File: src/rtl/uop_bench_driver.sv
// LFSR stimulus generator and MISR response compactor for the uop benchmark array.
// Optional build macro: UOP_BENCH_SHAMT_SWEEP_EN (shamt_o sweeps with vec_cnt_o during RUN).
module uop_bench_driver #(
    parameter int           W     = 64,
    parameter int           SHW   = $clog2(W),
    parameter logic [W-1:0] POLY  = 64'hD800_0000_0000_0000,
    parameter logic [W-1:0] SEED  = 64'h0000_0000_0000_0001,
    parameter int           N_VEC = 1024,
    parameter int           LAT   = 0
) (
    input  logic                       clk,
    input  logic                       rst,
    input  logic                       start_i,
    output logic [W-1:0]               src_val_o,
    output logic [SHW-1:0]             shamt_o,
    input  logic [W-1:0]               result_i,
    output logic                       busy_o,
    output logic                       done_o,
    output logic [W-1:0]               signature_o,
    output logic [$clog2(N_VEC+1)-1:0] vec_cnt_o
);

    localparam int           VCW      = $clog2(N_VEC + 1);
    localparam int           DCW      = (LAT > 1) ? $clog2(LAT) : 1;
    localparam logic [W-1:0] SEED_EFF = (SEED == '0) ? W'(1) : SEED;

    typedef enum logic [1:0] {S_IDLE, S_RUN, S_DRAIN, S_DONE} state_t;

    state_t           state_q, state_d;
    logic [W-1:0]     src_q, src_d;
    logic [W-1:0]     misr_q, misr_d;
    logic [VCW-1:0]   vc_q, vc_d;
    logic [DCW-1:0]   drain_q, drain_d;
    logic             busy_q, busy_d;
    logic             done_q, done_d;
    logic             issue_valid;
    logic             cap_en;

    function automatic logic [W-1:0] lfsr_next(input logic [W-1:0] s);
        return {s[W-2:0], ^(s & POLY)};
    endfunction

    function automatic logic [W-1:0] misr_next(input logic [W-1:0] m, input logic [W-1:0] r);
        return {m[W-2:0], ^(m & POLY)} ^ r;
    endfunction

    assign issue_valid = (state_q == S_RUN);

    // Issue-valid travels alongside the vector through the array so captures line up with responses.
    generate
        if (LAT == 0) begin : g_no_pipe
            assign cap_en = issue_valid;
        end else begin : g_pipe
            logic [LAT-1:0] vpipe_q;
            always_ff @(posedge clk) begin
                if (rst) vpipe_q <= '0;
                else     vpipe_q <= (vpipe_q << 1) | LAT'(issue_valid);
            end
            assign cap_en = vpipe_q[LAT-1];
        end
    endgenerate

    // NOTE: every next-state variable gets a default first so no path leaves it unassigned (no latch).
    always_comb begin
        state_d = state_q;
        src_d   = src_q;
        misr_d  = misr_q;
        vc_d    = vc_q;
        drain_d = drain_q;
        if (cap_en) misr_d = misr_next(misr_q, result_i);
        unique case (state_q)
            S_IDLE, S_DONE: begin
                if (start_i) begin
                    state_d = S_RUN;
                    src_d   = SEED_EFF;
                    misr_d  = '0;
                    vc_d    = '0;
                end
            end
            S_RUN: begin
                vc_d = vc_q + 1'b1;
                if (vc_q == VCW'(N_VEC - 1)) begin
                    src_d   = '0;
                    drain_d = '0;
                    state_d = (LAT > 0) ? S_DRAIN : S_DONE;
                end else begin
                    src_d = lfsr_next(src_q);
                end
            end
            S_DRAIN: begin
                if (drain_q == DCW'(LAT - 1)) state_d = S_DONE;
                else                          drain_d = drain_q + 1'b1;
            end
            default: state_d = S_IDLE;
        endcase
        busy_d = (state_d == S_RUN) || (state_d == S_DRAIN);
        done_d = (state_d == S_DONE);
    end

    // NOTE: state registers use non-blocking assignments so all of them update from pre-edge values.
    always_ff @(posedge clk) begin
        if (rst) begin
            state_q <= S_IDLE;
            src_q   <= '0;
            misr_q  <= '0;
            vc_q    <= '0;
            drain_q <= '0;
            busy_q  <= 1'b0;
            done_q  <= 1'b0;
        end else begin
            state_q <= state_d;
            src_q   <= src_d;
            misr_q  <= misr_d;
            vc_q    <= vc_d;
            drain_q <= drain_d;
            busy_q  <= busy_d;
            done_q  <= done_d;
        end
    end

    always_comb begin
        shamt_o = '0;
        if (state_q == S_RUN) begin
`ifdef UOP_BENCH_SHAMT_SWEEP_EN
            shamt_o = SHW'(vc_q);
`else
            shamt_o = src_q[W-1 -: SHW];
`endif
        end
    end

    assign src_val_o   = src_q;
    assign signature_o = misr_q;
    assign vec_cnt_o   = vc_q;
    assign busy_o      = busy_q;
    assign done_o      = done_q;

endmodule

File: config.mk
export PLATFORM = asap7
export DESIGN_NAME = uop_bench_driver
export DESIGN_NICKNAME = d
export VERILOG_FILES = /design/src/rtl/uop_bench_driver.sv
export SDC_FILE = /design/constraint.sdc
export NUM_CORES = 1
export LEC_CHECK = 0
export BUFFER_PORTS_ARGS = -buffer_cell BUFx2_ASAP7_75t_R
export CORE_MARGIN = 1.5
export CORE_UTILIZATION = 48
export CORNER = TC
export CTS_BUF_LIST = BUFx8_ASAP7_75t_R BUFx16f_ASAP7_75t_R
export DETAILED_ROUTE_END_ITERATION = 8
export PLACE_DENSITY = 0.75
export REMOVE_ABC_BUFFERS = 1
export SLEW_MARGIN = 20
export SYNTH_ARGS = -nofsm -noshare
export SYNTH_HDL_FRONTEND = slang
export SYNTH_SLANG_ARGS = --single-unit
File: constraint.sdc
# times in ps, capacitances in fF
create_clock -name clk -period 220 [get_ports clk]
set_input_delay 11 -clock clk [delete_from_list [all_inputs] [get_ports clk]]
set_output_delay 11 -clock clk [all_outputs]
set_load 5 [all_outputs]
# Word-level counts from Yosys, hierarchy flattened
# Index checks and enable logic that the tools add are counted.
[totals]
register_bits = 144
latchBits = 0
ramBits = 0
mem_bits_ro = 0
in_bits = 67
word_cells = 44
n_memories = 0
[op_classes]
addsub = 2
mul = 0
n_div = 0
magnitude_cmp = 0
n_eq_ne = 9
shifts = 0
mux = 16
n_bitwise = 1
n_reduce_logical = 9
[op_table]
columns = ["op", "count"]
rows = [
  ["two-way mux 64 bit", 5],
  ["case mux 64 bit (2 select lines)", 1],
  ["XOR reduction 64 bit", 2],
  ["XOR 64 bit", 1],
  ["case mux 11 bit (2 select lines)", 1],
  ["adder 11 x 1 -> 11 bit (second input constant)", 1],
  ["== test 11 x 10 -> 1 bit (second input constant)", 1],
  ["two-way mux 11 bit", 1],
  ["== test 2 bit (second input constant)", 4],
  ["two-way mux 2 bit", 3],
  ["two-way mux 6 bit", 1],
  ["case mux 2 bit (3 select lines)", 1],
  ["== test 2 x 1 -> 1 bit (second input constant)", 2],
  ["AND reduction 2 bit", 2],
  ["nonzero test 2 bit", 2],
  ["zero test 2 bit", 1],
  ["two-way mux 1 bit", 2],
  ["inequality test 2 x 1 -> 1 bit (second input constant)", 1],
  ["inequality test 2 bit (second input constant)", 1],
  ["case mux 1 bit (2 select lines)", 1],
  ["OR reduction 2 bit", 1],
  ["adder 1 bit (second input constant)", 1],
  ["logical OR 1 bit", 1],
]

# Logic depth before layout (Yosys ltp)
[logic_depth]
ltp_word = 5
mapped_depth = 7

# Least setup slack after synthesis
# No wires, ideal clock.
[synth_path]
kind = "register to register"
from = "register vc_q[0] (netlist: vec_cnt_o[0])"
to = "register src_q[63] (netlist: src_val_o[63])"
setup_time_ps = 20.5
arrival_ps = 228.5
setup_slack_ps = -29.0
stages_incl_launch_ff = 7
path_buffers = 2
period_less_slack_ps = 249.0
path_cell_list = "DFFHQNx1 > NOR3x2 > AND5x1 > OR3x2 > BUFx12f > BUFx12f > OAI22x1"
[synth_via]
elab_chain_len = 3
[synth_rtl]
columns = ["item", "line_no", "text"]
rows = [
  ["start, declared", "32", "logic [VCW-1:0] vc_q, vc_d;"],
  ["start signal, assigned", "114", "vc_q <= vc_d;"],
  ["== test 11 x 10 -> 1 bit", "82", "if (vc_q == VCW'(N_VEC - 1)) begin"],
  ["two-way mux 64 bit", "82", ""],
  ["case mux 64 bit (2 select lines)", "71", "unique case (state_q)"],
  ["end signal, assigned", "112", "src_q <= src_d;"],
  ["end, declared", "30", "logic [W-1:0] src_q, src_d;"],
]
# No other way between the ends.
# A chain may end at the register's enable or synchronous reset.

# Worst setup path in the final report
[layout_path]
from = "register vc_q[2] (netlist: vec_cnt_o[2])"
to = "register src_q[57] (netlist: src_val_o[57])"
# Same word-level chain as after synthesis.

==> impl_metrics.json <==
{
  "htree_levels": 4,
  "initial_core_util": 0.492,
  "skew_ps": 10.5,
  "die_area_sq_um": 291,
  "max_clock_freq_ghz": 3.79,
  "clk_latency_ps": 82,
  "drc_errors": 0,
  "leakage_uw": 0.137,
  "end_kind": "flop",
  "syn-cell-area_sq_um": 95.0,
  "synth_ff_type": "DFFHQNx1",
  "antenna_cells": 0,
  "crit_type": "flop to flop",
  "min_period_over_period": 1.20,
  "area_growth_syn_to_layout_pct": 40.4,
  "final_cell_area_sq_um": 133,
  "hp-start": "result_i[9]",
  "first_pass_iters": 4,
  "routed_wirelength_um": 2400,
  "placement.cell_area_sq_um": 114,
  "slew_viol_final": 0,
  "wirelength_m2_um": 836,
  "slew_headroom": 0.780,
  "nNetsFinal": 1047,
  "clk_path_buf_depth": 2,
  "holdPathStages": 4,
  "ys_types": 32,
  "die-height_um": 17.1,
  "die_w_um": 17.1,
  "hold_viol": 0,
  "clock_sinks": 144,
  "dpl.hpwl_um": 1540,
  "setup_viol": 142,
  "cp-start-kind": "flop",
  "cp_max_fo": 24,
  "async_flop_share": 0,
  "core-area_sq_um": 193,
  "ys_warn_count": 1,
  "synth_largest_area_cell": "DFFHQNx1",
  "cts_buffers": 17,
  "wire_per_inst_um": 2.19,
  "reg2reg_from": "vec_cnt_o[2]",
  "yosysMostFrequentCell": "DFFHQNx1",
  "ys_top_cells_by_count": "DFFHQNx1, INVx1, XNOR2x2, AND2x2, AO32x1",
  "pin_count": 214,
  "critPathRequiredTime_ps": 281,
  "cts_tree": "done",
  "grt.overflow.total": 0,
  "vias_per_cell": 6.73,
  "rows": 51,
  "r2r_slack_ps": -44,
  "synth.ff_latch_count": 144,
  "status": "complete, but fails checks",
  "grt_pass1_vias": 6777,
  "grt_setup_unrepaired": "true",
  "drive_gt1_frac": 0.539,
  "rr_endpoint": "src_val_o[57]",
  "gp_congestion": 0.562,
  "drt_iter0_markers": 148,
  "rr_worst_depth": 6,
  "utilization": 0.690,
  "wl_m3_um": 1160,
  "postSynthCellCount": 676,
  "dr_wl_m4_um": 259,
  "ant_nets": 0,
  "peakVddDrop_v": 0.00695,
  "max_cap_violations": 0,
  "clk_pin_slew_ps": 14,
  "vias": 7364,
  "fin_ws_ps": -43.9,
  "synth_top_area_share": 0.442,
  "seq_area_frac_synth": 0.442,
  "cp_data_arrival_time_ps": 325,
  "grt_usage": 0.0931,
  "period_minus_slack_ps": 264,
  "hold_class": "input pin to flop",
  "grt_pass1_wl_um": 3460,
  "violations": "setup timing",
  "synth.avg_cell_area_sq_um": 0.141,
  "yosys-top-cells-area": "DFFHQNx1, XNOR2x2, OAI22x1",
  "p_per_area_nw_per_um2": 16300,
  "io_buffer_count": 213,
  "worstMarginPinSlew_ps": 70.3,
  "holdPathEnd": "signature_o[9]",
  "clock-root-buffer": "BUFx8",
  "grt_max_degree": 45
}
==> flip-flops by register name (all words and copies together), names as in the netlist <==
register     cells
signature_o     64
state_q          2
vec_cnt_o       11
done_o           1
src_val_o       64
busy_o           1
drain_q          1
==> through the flow <==
stage | hold WS, ps | power [uW] | worst slack (ps) | TNS, ps | instances
2_1_floorplan | 5.71 | 1040 | -352 | -39716 | 629
3_3_place_gp | 33.7 | 1130 | -19.7 | -1107 | 991
6_report | 1.25 | 2170 | -43.9 | -3613 | 1095
5_1_grt | 0.381 | 2210 | -49.0 | -4550 | 1095
4_1_cts | 0.0179 | 2140 | -29.5 | -1609 | 1053
3_5_place_dp | 32.9 | 1130 | -19.7 | -1099 | 991
==> metal layers <==
layer	global-route usage	vias to the layer above	part of all wire
M1	-	2858	-
M2	0.201	3855	0.35
M3	0.179	504	0.48
M4	0.0371	145	0.11
M5	0.0397	2	0.059
M6	0	0	0
M7	0	-	0
==> worst max path at each step <==
| stage | start | endpoint | depth (start not counted) |
|---|---|---|---|
| finish | vec_cnt_o[2] | src_val_o[57] | 6 |
| floorplan | state_q[1] | src_val_o[10] | 4 |
| detailed placement | vec_cnt_o[2] | src_val_o[22] | 5 |
| global placement | vec_cnt_o[2] | src_val_o[23] | 5 |
| CTS | state_q[0] | shamt_o[1] | 5 |
| global route | vec_cnt_o[1] | src_val_o[57] | 6 |
==> critical path, stage by stage (launching register included) <==
cell	delay, ps
DFFHQNx1	63
NOR3x2	22
AND5x1	31
OR3x2	47
BUFx6f	24
BUFx12f	21
OAI22x1	22
==> cell type report <==
| cell class | instances | area [sq um] |
|---|---|---|
| Clock buffer | 18 | 5.63 |
| Clock inverter | 14 | 3.06 |
| Fill cell | 890 | 59.9 |
| Inverter | 145 | 6.55 |
| Multi-Input combinational cell | 340 | 42.0 |
| Sequential cell | 144 | 42.0 |
| Tap cell | 102 | 2.97 |
| Timing Repair Buffer | 332 | 31.3 |
==> timing repair <==
action / CTS / global route
gates cloned: 5 / 11
endpoints found under the hold margin: 18 / 14
hold buffers: 12 / 14
setup buffers: 13 / 18
pin swaps: 14 / 79
resized for setup: 39 / 64
setup endpoints to repair: 77 / 158
==> cell families (layout without fill, tap and decap cells) <==
logic type,after synthesis,after routing,synth area share
AOI/OAI and AO/OA,161,161,0.216
xor gates and xnor gates,70,70,0.118
adders and majority gates,2,2,0.00276
buffers and inverters,192,509,0.118
DFF,144,144,0.442
and+or+nand+nor,107,107,0.103
==> cell usage in the layout (no fill, tap or decap), drive strengths merged <==
cell	n
AND2	68
OR4	2
AOI211	3
OAI21	2
AND3	11
AO32	67
NOR2	5
CKINVDC	7
OA211	7
DFFHQN	144
NOR3	2
XOR2	1
OA21	8
AOI21	3
MAJ	2
OAI22	63
OR3	8
AND4	1
XNOR2	69
OR5	1
INV	152
NAND2	8
BUF	350
AO21	7
AND5	1
AOI22	1
==> where the power goes <==
part | leakage, uW | internal (uW) | total [uW] | switching, uW
Sequential | 0.0318 | 810 | 827 | 16.3
Combinational | 0.0946 | 184 | 337 | 152
Clock | 0.0110 | 590 | 1010 | 418
Total | 0.137 | 1580 | 2170 | 586
(Power assumes the default switching activity.)
